### config.mk
export PLATFORM = asap7
export DESIGN_NAME = avr_spi_master_flat
export DESIGN_NICKNAME = d
export VERILOG_FILES = /design/src/rtl/avr_spi_master_if.sv /design/src/rtl/avr_spi_master.sv /design/src/flat_wrapper.sv
export SDC_FILE = /design/constraint.sdc
export NUM_CORES = 1
export LEC_CHECK = 0
export ABC_AREA = 1
export BUFFER_PORTS_ARGS = -buffer_cell BUFx2_ASAP7_75t_R
export CORE_MARGIN = 1
export CORE_UTILIZATION = 45
export CORNER = TC
export DETAILED_ROUTE_END_ITERATION = 8
export GPL_TIMING_DRIVEN = 0
export PLACE_DENSITY = 0.72
export SLEW_MARGIN = 20
export SYNTH_ARGS = -nofsm -noshare
export SYNTH_HDL_FRONTEND = slang
export SYNTH_SLANG_ARGS = --single-unit
### constraint.sdc
# times in ps, capacitances in fF
create_clock -name fclk -period 300 [get_ports fclk]
set_input_delay 60 -clock fclk [delete_from_list [all_inputs] [get_ports fclk]]
set_output_delay 60 -clock fclk [all_outputs]
set_load 10 [all_outputs]
### src/rtl/avr_spi_master_if.sv
// rtl/avr_spi_master_if.sv - host-side request/acknowledge bundle for avr_spi_master
interface avr_spi_master_if;
    logic       req;
    logic [7:0] addr;
    logic [7:0] wdata;
    logic       more;
    logic       busy;
    logic [7:0] rdata;
    logic       rvalid;
    logic       ack;

    // master: the logic issuing register accesses
    modport master (
        output req, addr, wdata, more,
        input  busy, rdata, rvalid, ack
    );

    // slave: the SPI engine serving those accesses
    modport slave (
        input  req, addr, wdata, more,
        output busy, rdata, rvalid, ack
    );
endinterface

### src/rtl/avr_spi_master.sv
// rtl/avr_spi_master.sv - AVR-protocol SPI master (mode 0, MSB first); optional burst via AVR_SPI_BURST_EN
module avr_spi_master #(
    parameter int CLK_DIV  = 4,
    parameter int CS_SETUP = 4,
    parameter int CS_HOLD  = 4,
    parameter int CS_GAP   = 8
) (
    input  logic            fclk,
    input  logic            rst_n,
    avr_spi_master_if.slave host,
    output logic            spics_n,
    output logic            spick,
    output logic            spido,
    input  logic            spidi
);

    // Counters hold "cycles remaining minus one" so a phase of N cycles
    // ends on the edge where the counter is already zero.
    localparam logic [7:0] DIV_LD   = 8'(CLK_DIV - 1);
    localparam logic [7:0] SETUP_LD = 8'(CS_SETUP - 1);
    localparam logic [7:0] HOLD_LD  = 8'(CS_HOLD - 1);
    localparam logic [7:0] GAP_LD   = 8'(CS_GAP - 1);

    typedef enum logic [2:0] {
        IDLE,
        SETUP,
        SHIFT_A,
        SHIFT_D,
        HOLD,
        GAP
    } state_t;

    state_t     state;
    logic [7:0] cnt;
    logic [7:0] div_cnt;
    logic [2:0] bit_cnt;
    logic [7:0] tx_sr;
    logic [7:0] rx_sr;
    logic [7:0] wdata_q;
    logic       busy_q;
    logic [7:0] rdata_q;
    logic       rvalid_q;
    logic       ack_q;

`ifndef AVR_SPI_BURST_EN
    // Without burst support the continue flag has no effect.
    logic unused_more;
    assign unused_more = host.more;
`endif

    assign host.busy   = busy_q;
    assign host.rdata  = rdata_q;
    assign host.rvalid = rvalid_q;
    assign host.ack    = ack_q;

    // Transaction sequencer: chip-select framing, bit timing and shifting.
    always_ff @(posedge fclk or negedge rst_n) begin
        if (!rst_n) begin
            state    <= IDLE;
            cnt      <= 8'd0;
            div_cnt  <= 8'd0;
            bit_cnt  <= 3'd0;
            tx_sr    <= 8'd0;
            rx_sr    <= 8'd0;
            wdata_q  <= 8'd0;
            busy_q   <= 1'b0;
            rdata_q  <= 8'h00;
            rvalid_q <= 1'b0;
            ack_q    <= 1'b0;
            spics_n  <= 1'b1;
            spick    <= 1'b0;
            spido    <= 1'b1;
        end else begin
            rvalid_q <= 1'b0;
            ack_q    <= 1'b0;
            case (state)
                IDLE: begin
                    if (host.req) begin
                        tx_sr   <= host.addr;
                        wdata_q <= host.wdata;
                        busy_q  <= 1'b1;
                        spics_n <= 1'b0;
                        spido   <= host.addr[7];
                        cnt     <= SETUP_LD;
                        state   <= SETUP;
                    end
                end

                SETUP: begin
                    if (cnt == 8'd0) begin
                        div_cnt <= DIV_LD;
                        bit_cnt <= 3'd0;
                        state   <= SHIFT_A;
                    end else begin
                        cnt <= cnt - 8'd1;
                    end
                end

                SHIFT_A, SHIFT_D: begin
                    if (div_cnt != 8'd0) begin
                        div_cnt <= div_cnt - 8'd1;
                    end else begin
                        div_cnt <= DIV_LD;
                        if (!spick) begin
                            // Rising edge mid-bit: slave data is sampled here.
                            spick <= 1'b1;
                            rx_sr <= {rx_sr[6:0], spidi};
                        end else begin
                            // Falling edge ends the bit and presents the next one.
                            spick   <= 1'b0;
                            bit_cnt <= bit_cnt + 3'd1;
                            if (bit_cnt != 3'd7) begin
                                tx_sr <= {tx_sr[6:0], 1'b0};
                                spido <= tx_sr[6];
                            end else if (state == SHIFT_A) begin
                                tx_sr <= wdata_q;
                                spido <= wdata_q[7];
                                state <= SHIFT_D;
                            end else begin
                                rdata_q  <= rx_sr;
                                rvalid_q <= 1'b1;
`ifdef AVR_SPI_BURST_EN
                                if (host.more) begin
                                    wdata_q <= host.wdata;
                                    tx_sr   <= host.wdata;
                                    spido   <= host.wdata[7];
                                end else begin
                                    cnt   <= HOLD_LD;
                                    state <= HOLD;
                                end
`else
                                cnt   <= HOLD_LD;
                                state <= HOLD;
`endif
                            end
                        end
                    end
                end

                HOLD: begin
                    if (cnt == 8'd0) begin
                        spics_n <= 1'b1;
                        cnt     <= GAP_LD;
                        state   <= GAP;
                    end else begin
                        cnt <= cnt - 8'd1;
                    end
                end

                GAP: begin
                    if (cnt == 8'd0) begin
                        ack_q  <= 1'b1;
                        busy_q <= 1'b0;
                        state  <= IDLE;
                    end else begin
                        cnt <= cnt - 8'd1;
                    end
                end

                default: state <= IDLE;
            endcase
        end
    end

endmodule
### src/flat_wrapper.sv
// flat-port wrapper written by rule: the top's interface ports become plain ports
module avr_spi_master_flat 
#(
    parameter int CLK_DIV  = 4,
    parameter int CS_SETUP = 4,
    parameter int CS_HOLD  = 4,
    parameter int CS_GAP   = 8
)
  (fclk, rst_n, spics_n, spick, spido, spidi, host_req, host_addr, host_wdata, host_more, host_busy, host_rdata, host_rvalid, host_ack);
  avr_spi_master_if host_i ();
  input  logic fclk;
  input  logic rst_n;
  output logic spics_n;
  output logic spick;
  output logic spido;
  input  logic spidi;
  input wire logic [$bits(host_i.req)-1:0] host_req;
  input wire logic [$bits(host_i.addr)-1:0] host_addr;
  input wire logic [$bits(host_i.wdata)-1:0] host_wdata;
  input wire logic [$bits(host_i.more)-1:0] host_more;
  output wire logic [$bits(host_i.busy)-1:0] host_busy;
  output wire logic [$bits(host_i.rdata)-1:0] host_rdata;
  output wire logic [$bits(host_i.rvalid)-1:0] host_rvalid;
  output wire logic [$bits(host_i.ack)-1:0] host_ack;
  assign host_i.req = host_req;
  assign host_i.addr = host_addr;
  assign host_i.wdata = host_wdata;
  assign host_i.more = host_more;
  assign host_busy = host_i.busy;
  assign host_rdata = host_i.rdata;
  assign host_rvalid = host_i.rvalid;
  assign host_ack = host_i.ack;
  avr_spi_master #(.CLK_DIV(CLK_DIV), .CS_SETUP(CS_SETUP), .CS_HOLD(CS_HOLD), .CS_GAP(CS_GAP)) u_core (.fclk(fclk), .rst_n(rst_n), .host(host_i), .spics_n(spics_n), .spick(spick), .spido(spido), .spidi(spidi));
endmodule
-- Yosys cells after proc, flatten, opt, wreduce, memory -nomap -nowiden
Index checks and enable logic that the tools add are counted.
W data, S select, Z words.
- memories: 0
- register bits after elaboration: 59
- RAM bits: 0
- ROM bits: 0
- bits in latches: 0
- logic and storage cells: 107
- output and inout bits: 14
- eq/ne operators: 16
- reduce and logical (&&, ||, !) cells: 21
- order comparisons: 0
- multiplexer cells: 49
- divide/modulo/power cells: 0
- shifts and indexed selects: 0
- $mul: 0
- bitwise logic cells: 4
- add/subtract/negate cells: 3
- operators by type and width (kind ; count):
    $mux W8 ; 9
    $mux W7 ; 5
    $pmux W8 S4 ; 1
    $mux W3 ; 10
    $mux W1 ; 17
    $pmux W8 S2 ; 1
    $sub A8 B1 Y8 const B ; 2
    $pmux W3 S5 ; 1
    $pmux W7 S2 ; 1
    $reduce_and A7 Y1 ; 2
    $ne A2 B2 Y1 const B ; 5
    $reduce_and A5 Y1 ; 2
    $reduce_and A3 Y1 ; 3
    $logic_not A8 Y1 ; 1
    $ne A2 B1 Y1 const B ; 4
    $reduce_bool A2 Y1 ; 4
    $reduce_bool A8 Y1 ; 1
    $eq A3 B2 Y1 const B ; 2
    $eq A3 B3 Y1 const B ; 2
    $pmux W1 S2 ; 3
    $pmux W3 S2 ; 1
    $reduce_and A2 Y1 ; 3
    $not A1 Y1 ; 4
    $reduce_and A4 Y1 ; 1
    other kinds (7) ; 8

-- Logic depth before layout (Yosys ltp)
Gate-level depths: netlist (run 1).
- depth in word-level cells: 6
- gate-level depth with buffers: 9
- depth with buffers taken out: 8

-- Least setup slack after synthesis (run 1)
No wires, ideal clock.
- path kind: reg-to-reg
- start: register u_core.div_cnt[6]
- end: register u_core.spido
- slack: 36.8 ps
- path buffers: 1
- stages on the path, launching flop included: 9
- data arrival time: 239.9 ps
- clock period less this slack: 263.2 ps
- cell sequence: DFFASRHQNx1 -> NAND2x1 -> NOR2x1 -> NAND3x2 -> AOI21x1 -> INVx4 -> BUFx12f -> OAI21x1 -> NAND2x1
- cells in the longest elaborated chain, start to end: 3
- RTL lines (element ; RTL line ; RTL):
    start, declared ; avr_spi_master.sv:35 ; logic [7:0] div_cnt;
    start signal, assigned ; avr_spi_master.sv:101 ; div_cnt <= div_cnt - 8'd1;
    $reduce_bool A8 Y1 ; avr_spi_master.sv:100 ; if (div_cnt != 8'd0) begin
    $ne A2 B2 Y1 (no source line) ; - ;
    $reduce_and A5 Y1 (no source line) ; - ;
    end signal, assigned ; avr_spi_master.sv:83 ; spido <= host.addr[7];
    end signal, assigned ; avr_spi_master.sv:114 ; spido <= tx_sr[6];
    end signal, assigned ; avr_spi_master.sv:117 ; spido <= wdata_q[7];
    end, declared ; avr_spi_master.sv:13 ; output logic spido,
No other way between the ends.
A chain may end at the register's enable or synchronous reset.

-- Worst setup path after layout (run 1)
- start: register u_core.div_cnt[6]
- end: register u_core.cnt[0]
- cells in the longest elaborated chain, start to end: 3
- RTL lines (element ; RTL line ; RTL):
    $reduce_bool A8 Y1 ; avr_spi_master.sv:100 ;
    $ne A2 B2 Y1 (no source line) ; - ;
    $reduce_and A7 Y1 (no source line) ; - ;
    end signal, assigned ; avr_spi_master.sv:95 ; cnt <= cnt - 8'd1;
    end signal, assigned ; avr_spi_master.sv:146 ; cnt <= cnt - 8'd1;
    end signal, assigned ; avr_spi_master.sv:156 ; cnt <= cnt - 8'd1;
    end, declared ; avr_spi_master.sv:34 ; logic [7:0] cnt;
No other way between the ends.

==> qor.yml, run 1 <==
run_status:
  outcome: "finished, final reports clean"
place:
  dp_cells: 548
  placed_area_um2: 62.2
  dp_hpwl_um: 647
  gp_congestion: 0.531
  io_buffers: 33
floorplan:
  die_h_um: 13.0
  die_width_um: 13.0
  core_um2: 118
  io_pins: 35
  die_area_um2: 169
  initial_core_util_pct: 46.1
  rows: 40
logic_synthesis:
  synth_common_cells: "DFFASRHQNx1, INVx1, NAND2x1, OAI21x1, AOI21x1"
  syn_avg_cell_area_um2: 0.145
  netlist.top_cell.by_area: "DFFASRHQNx1"
  ys_top_cells_by_area: "DFFASRHQNx1, NAND2x1, OAI21x1, AOI21x1, NAND3x1"
  ys_seq_area_share_pct: 41.2
  synth_top_area_share_pct: 41.2
  syn_area_um2: 54.3
  yosys_warnings: 1
  netlist_instances: 375
  synth.most_common_cell: "DFFASRHQNx1"
  ys_ff_latch: 59
  ys.flop_type: "DFFASRHQNx1"
  synth_cell_types: 32
  synth-async-reset-ratio_pct: 100
finish:
  fill_cells: 629
  final_cells: 565
  diodes: 0
  fin_area_um2: 64.1
  drive_gt1_share_pct: 27.0
  synthToLayoutAreaGrowth_pct: 18.2
  finish.net_count: 501
routing:
  m3_length_um: 426
  ant_nets: 0
  drt-initial-drc-count: 49
  num_vias: 3369
  wl_m2_um: 349
  wl_um: 855
  drc: 0
  m4RoutedLength_um: 48
  drt_pass1_iterations: 3
  wire_per_inst_um: 1.51
  avgViaCountPerCell: 5.96
global_route:
  track_usage_pct: 6.87
  grt_pass1_wl_um: 1510
  grt_overflow: 0
  grt_max_degree: 25
  grt_pass1_vias: 3369
worst_setup_path:
  r2r_end: "u_core.cnt[0]"
  crit_fanout: 10
  cp.required_ps: 342
  critPathLaunchType: "register"
  cp.arrival_ps: 324
  reg2reg_slack_ps: 18
  end_kind: "register"
  worstReg2RegStart: "u_core.div_cnt[6]"
  reg2regPathDepth: 8
  path_class: "reg -> reg"
clocking:
  clkTransAtPathRegs_ps: 21
  postCtsSetupBuffers: 0
  cts_sinks: 59
  clock_latency_ps: 62
  post_cts_resized: 0
  htree_num_levels: 3
  numCtsBuffers: 9
  cts_tree: "built"
  cts_buffer_depth: 2
  cts-root-buf: "BUFx4"
power:
  ir_worst_vdd_mv: 8.76
  p_total_mw: 1.32
  cellPowerDensity_nw_per_um2: 20600
  p_leak_nw: 45.3
flow_run:
  drv_cap: 0
worst_hold_path:
  min_path_type: "in -> async"
timing:
  finalSetupViolCount: 0
  fin_tns_setup_ps: 0
  slew_violations: 0
  period_share_pct: 93.8
  skew_ps: 4.12
  worst_pin_slew_ps: 95.4
  max_freq_mhz: 3550
  fin_crit_ps: 282
  rsz0062_at_grt: "no"
  hold_viol: 0
  slew_headroom_pct: 70.2
  hold_ws_ps: 17.3
==> power breakdown <==
part           internal [mW]  switching [mW]  leakage [nW]
combinational          0.307           0.468          33.5
clock                 0.0993          0.0921          2.36
sequential             0.292          0.0605          9.48
total                  0.698           0.620          45.3
==> sequential cells by signal, summed over array words and instances, names as in the netlist, 3 cells and up <==
register	count
u_core.bit_cnt	3
u_core.div_cnt	8
u_core.cnt	8
u_core.state	3
u_core.wdata_q	8
u_core.rx_sr	8
u_core.tx_sr	7
u_core.host.rdata	8
==> routing by layer <==
layer  up-vias  track usage, %  share of wire, %
M3         109            13.5                50
M1        1352               -                 -
M5           0            2.72               3.6
M6           0               0                 0
M4          30            1.89               5.6
M7           -               0                 0
M2        1878            15.7                41
==> final cells by class <==
cell class	count	area (µm²)	area share, %
multi-input cells	245	26.7	41.6
flip-flops and latches	59	22.4	34.9
repair buffers	36	3.12	4.87
inverters	55	2.73	4.25
tie cells	59	2.58	4.02
plain buffers	15	2.46	3.84
well taps	80	2.33	3.64
clock buffers	12	1.50	2.34
clock inverters	4	0.365	0.568
==> worst max-delay path: stages (launching register included) <==
cell,delay [ps]
DFFASRHQNx1,80
NAND2x1,26
NOR2x1,27
NAND3x2,25
AOI21x1,25
INVx4,25
BUFx12f,25
OAI21x1,12
NAND2x1,13
==> worst max path at each step <==
stage / start / end / slack [ps] / cells after the start
finish: u_core.div_cnt[6] / u_core.cnt[0] / 18 / 8
global route: u_core.div_cnt[0] / u_core.cnt[1] / 8 / 8
CTS: u_core.div_cnt[6] / u_core.cnt[0] / 20 / 8
detailed placement: u_core.div_cnt[6] / u_core.cnt[0] / 21 / 8
global placement: u_core.div_cnt[6] / u_core.cnt[0] / 25 / 8
floorplan: u_core.div_cnt[6] / u_core.spido / 37 / 8
==> logic make-up after synthesis <==
logic type	Yosys count	share of synthesized area, %
simple gates	134	26.5
other cells	1	0.0806
compound gates	106	21.1
flops	59	41.2
xor+xnor	5	1.48
buf+inv	70	9.56
==> cell usage in the layout (no fill, tap or decap), types with 5 or more instances in the layout <==
master,synthesis,final
NAND3x1,17,17
INVx4,3,5
NOR2x1,26,26
INVx1,44,44
OAI21x1,31,31
BUFx4,0,9
OA21x2,12,12
OR3x1,9,9
BUFx6f,7,7
AND2x2,16,16
NAND2x1,42,42
NAND2x2,7,7
AOI21x1,29,29
BUFx2,1,35
TIEHIx1,1,59
AND2x4,5,5
INVx2,5,5
AO21x1,28,28
DFFASRHQNx1,59,59
XOR2x2,5,5
NOR2x2,6,6
==> through the flow <==
stage | setup WS (ps) | utilization (%)
after floorplan | 36.8 | -
after global placement | 25.1 | 52.2
after detailed placement | 21.1 | 52.8
after CTS | 19.8 | 54.4
after global routing | 8.31 | 54.4
final | 18.5 | 54.4
==> what timing repair did <==
| action | CTS | global route |
|---|---|---|
| endpoints found under the setup margin | 0 | 0 |
| endpoints found under the hold margin | 0 | 4 |
| hold buffers | 0 | 1 |
Note: power is estimated with default switching activity, not from simulation.
==> run 2: changes to the inputs <==
CORE_UTILIZATION = 42   (was 45)
PLACE_DENSITY = 0.68   (was 0.72)
RECOVER_POWER = 50   (was not set)
==> qor.yml, run 2 (same netlist as run 1, synthesis figures left out) <==
worst_setup_path:
  cp.arrival_ps: 322
  crit_fanout: 10
  end_kind: "register"
  path_cells: "NAND2x1, NOR2x1, NAND3x2, AOI21x1, INVx4, BUFx12f, OAI21x1, NAND2x1"
  critPathLaunchType: "register"
  cp.required_ps: 343
  cpMostUsedCell: "NAND2x1"
  crit_slowest_cell: "DFFASRHQNx1"
  path_class: "reg -> reg"
  critPathMaxStageDelay_ps: 81
power:
  ir_worst_vdd_mv: 4.13
  p_total_mw: 1.30
  p_leak_nw: 44.0
  cellPowerDensity_nw_per_um2: 20500
clocking:
  postCtsSetupBuffers: 0
  clock_latency_ps: 62
  numCtsBuffers: 9
  cts_buffer_depth: 2
  cts-root-buf: "BUFx4"
  cts_sinks: 59
  cts_hold_buf: 0
  htree_num_levels: 3
  post_cts_resized: 0
  clkTransAtPathRegs_ps: 21
  cts_tree: "built"
routing:
  ant_nets: 0
  drt_pass1_iterations: 2
  drt-initial-drc-count: 81
  num_vias: 3344
  wl_um: 858
  avgViaCountPerCell: 5.91
  wire_per_inst_um: 1.52
  drc: 0
global_route:
  track_usage_pct: 6.46
  grt_pass1_wl_um: 1500
  grt_max_degree: 25
  grt_overflow: 0
  grt_pass1_vias: 3286
timing:
  fin_tns_setup_ps: 0
  slew_violations: 0
  skew_ps: 4.22
  hold_viol: 0
  finalSetupViolCount: 0
  max_freq_mhz: 3590
  period_share_pct: 92.8
  rsz0062_at_grt: "no"
  hold_ws_ps: 0.146
  slew_headroom_pct: 65.8
  worst_pin_slew_ps: 109
  timing.final.ws_setup_ps: 21.7
  fin_crit_ps: 278
finish:
  final_cells: 566
  finish.net_count: 500
  mostFrequentLayoutCells: "DFFASRHQNx1, TIEHIx1, INVx1"
  final_core_util_pct: 50.5
  fin_area_um2: 63.4
  synthToLayoutAreaGrowth_pct: 16.8
  drive_gt1_share_pct: 26.7
  fill_cells: 662
  diodes: 0
place:
  dp_cells: 550
  dp_slack_ps: 20.1
  dp_hpwl_um: 662
  gp_congestion: 0.533
  io_buffers: 33
  placed_area_um2: 62.2
floorplan:
  initial_core_util_pct: 43.2
  die_h_um: 13.4
  core_um2: 126
  die_width_um: 13.4
  rows: 41
  io_pins: 35
  die_area_um2: 179
worst_hold_path:
  min_path_type: "in -> async"
run_status:
  outcome: "finished, final reports clean"
flow_run:
  drv_cap: 0
[run 2: changes by cell type in the layout (fill, tap and decap cells not counted), sizes merged]
| cell | before | now |
|---|---|---|
| INV | 59 | 60 |
| BUF | 63 | 61 |
[run 2: final cells by class]
type                    count  area [µm²]  share of cell area (%)
clock inverters             5       0.423                   0.667
inverters                  55        2.73                    4.30
clock buffers              11        1.30                    2.05
multi-input cells         245        26.6                    42.0
plain buffers              15        2.46                    3.89
flip-flops and latches     59        22.4                    35.3
tie cells                  59        2.58                    4.07
repair buffers             35        2.55                    4.02
well taps                  82        2.39                    3.77
[run 2: path summary, 6_finish.rpt]
check / slack (ps) / end / depth (start not counted) / start
min in group fclk: 18 / u_core.rx_sr[0] / 2 / spidi
max in group asynchronous: 184 / u_core.spics_n / 2 / rst_n
worst max register to register: 22 / u_core.cnt[0] / 8 / u_core.div_cnt[6]
worst max-delay path: 22 / u_core.cnt[0] / 8 / u_core.div_cnt[6]
worst min-delay path: 0.1 / u_core.wdata_q[6] / 1 / rst_n
worst min register to register: 56 / u_core.host.rdata[7] / 1 / u_core.rx_sr[7]
[run 2: critical path: cells and delay by family, from the launching register on]
family | cells | cell delay, ps
buf+inv | 2 | 50
compound gates | 2 | 36
simple gates | 4 | 91
flops | 1 | 81
[run 2: per-layer routing]
| layer | vias up | GRT usage [%] | routed length [µm] |
|---|---|---|---|
| M1 | 1350 | - | - |
| M5 | 0 | 2.25 | 26 |
| M3 | 119 | 12.8 | 425 |
| M6 | 0 | 0 | 0 |
| M7 | - | 0 | 0 |
| M4 | 28 | 1.95 | 50 |
| M2 | 1847 | 14.8 | 355 |
[run 2: power by group]
group	switching (mW)	internal, mW
registers	0.0604	0.292
clock network	0.0936	0.0866
logic	0.466	0.304
==> run 3: changes to the inputs <==
BUFFER_PORTS_ARGS = -buffer_cell BUFx3_ASAP7_75t_R   (was -buffer_cell BUFx2_ASAP7_75t_R)
==> qor.yml, run 3 (same netlist as run 1, synthesis figures left out) <==
run_status:
  outcome: "finished, final reports clean"
clocking:
  htree_num_levels: 3
  post_cts_resized: 0
  postCtsSetupBuffers: 0
  clkTransAtPathRegs_ps: 22
  clock_latency_ps: 62
  cts_sinks: 59
  cts_buffer_depth: 2
  cts_tree: "built"
  cts_hold_buf: 0
  cts-root-buf: "BUFx4"
  numCtsBuffers: 9
timing:
  period_share_pct: 93.0
  skew_ps: 4.08
  finalSetupViolCount: 0
  slew_violations: 0
  hold_viol: 0
  fin_tns_setup_ps: 0
  max_freq_mhz: 3580
  hold_ws_ps: 15.8
  worst_pin_slew_ps: 276
  slew_headroom_pct: 13.8
  fin_crit_ps: 279
  rsz0062_at_grt: "no"
worst_hold_path:
  holdPathStages: 2
  min_path_type: "in -> reg"
worst_setup_path:
  cp.arrival_ps: 321
  path_cells: "NAND2x2, NOR2x2, NAND3x2, AOI21x1, INVx4, BUFx12f, OAI21x1, NAND2x1"
  crit_cells: 8
  path_buf_inv: 2
  crit_family: "simple AND/OR/NAND/NOR gates"
  cp.required_ps: 342
  end_kind: "register"
  critPathMaxStageDelay_ps: 77
  crit_fanout: 10
  path_class: "reg -> reg"
  crit_slowest_cell: "DFFASRHQNx1"
  reg2regPathDepth: 8
  critPathLaunchType: "register"
global_route:
  grt_overflow: 0
  grt_pass1_wl_um: 1480
  grt_max_degree: 60
  grt_pass1_vias: 3282
  track_usage_pct: 6.39
floorplan:
  die_h_um: 13.4
  io_pins: 35
  initial_core_util_pct: 43.2
  die_width_um: 13.4
  rows: 41
  die_area_um2: 179
  core_um2: 126
routing:
  drt_pass1_iterations: 2
  wire_per_inst_um: 1.53
  ant_nets: 0
  wl_um: 861
  drt-initial-drc-count: 42
  drc: 0
  avgViaCountPerCell: 6.01
  num_vias: 3388
power:
  cellPowerDensity_nw_per_um2: 20600
  p_leak_nw: 45.4
  ir_worst_vdd_mv: 4.98
place:
  gp_congestion: 0.533
  io_buffers: 33
  dp_hpwl_um: 642
finish:
  synthToLayoutAreaGrowth_pct: 17.6
  drive_gt1_share_pct: 26.3
  mostFrequentLayoutCells: "DFFASRHQNx1, TIEHIx1, INVx1"
  diodes: 0
  finish.net_count: 498
flow_run:
  drv_cap: 0
-- run 3: cell types whose count changed in the layout (fill, tap and decap cells not counted) --
| cell | before | now |
|---|---|---|
| BUFx10 | 1 | 2 |
| BUFx2 | 36 | 6 |
| BUFx3 | 1 | 29 |
| INVx3 | 5 | 3 |
| INVx4 | 4 | 5 |
-- run 3: routing by layer --
layer / routed length (µm) / vias to the layer above / part of all wire (%) / GRT usage [%]
M5: 26 / 0 / 3.0 / 2.27
M1: - / 1346 / - / -
M3: 437 / 109 / 51 / 12.6
M6: 0 / 0 / 0 / 0
M4: 50 / 27 / 5.8 / 1.97
M2: 347 / 1906 / 40 / 14.5
M7: 0 / - / 0 / 0
-- run 3: area by class of cell --
cell class / instances / area [µm²]
buffer: 15 / 2.46
timing repair buffer: 33 / 2.81
sequential: 59 / 22.4
inverter: 55 / 2.73
fill: 676 / 61.7
clock buffer: 12 / 1.50
multi-input combinational: 245 / 26.6
tap: 82 / 2.39
tie: 59 / 2.58
clock inverter: 4 / 0.365
-- run 3: worst paths after layout --
path,from,endpoint,slack [ps]
max,u_core.div_cnt[0],u_core.cnt[0],21
min,spidi,u_core.rx_sr[0],16
max reg2reg,u_core.div_cnt[0],u_core.cnt[0],21
min reg2reg,u_core.div_cnt[7],u_core.div_cnt[7],57
max in group asynchronous,rst_n,u_core.spido,154
min in group asynchronous,rst_n,u_core.wdata_q[6],49
-- run 3: per-stage QoR --
stage	instances	utilization [%]	setup WS (ps)	total power, mW	cell area [µm²]
floorplan	433	-	36.8	1.05	56.8
global placement	548	49.5	23.9	1.13	62.1
detailed placement	548	49.5	20.7	1.14	62.1
CTS	564	50.9	20.3	1.33	63.9
global route	564	50.8	8.39	1.37	63.8
finish	564	50.8	20.9	1.32	63.8
-- run 3: worst reg2reg max path: stages (launching register included) --
cell and delay (ps):
DFFASRHQNx1 77, NAND2x2 30, NOR2x2 30, NAND3x2 21, AOI21x1 25, INVx4 25, BUFx12f 26, OAI21x1 12
NAND2x1 14
-- run 3: report_power, final --
group | switching, mW | internal [mW] | leakage (nW)
clock | 0.0926 | 0.0993 | 2.36
combinational | 0.468 | 0.306 | 33.6
sequential | 0.0601 | 0.292 | 9.48
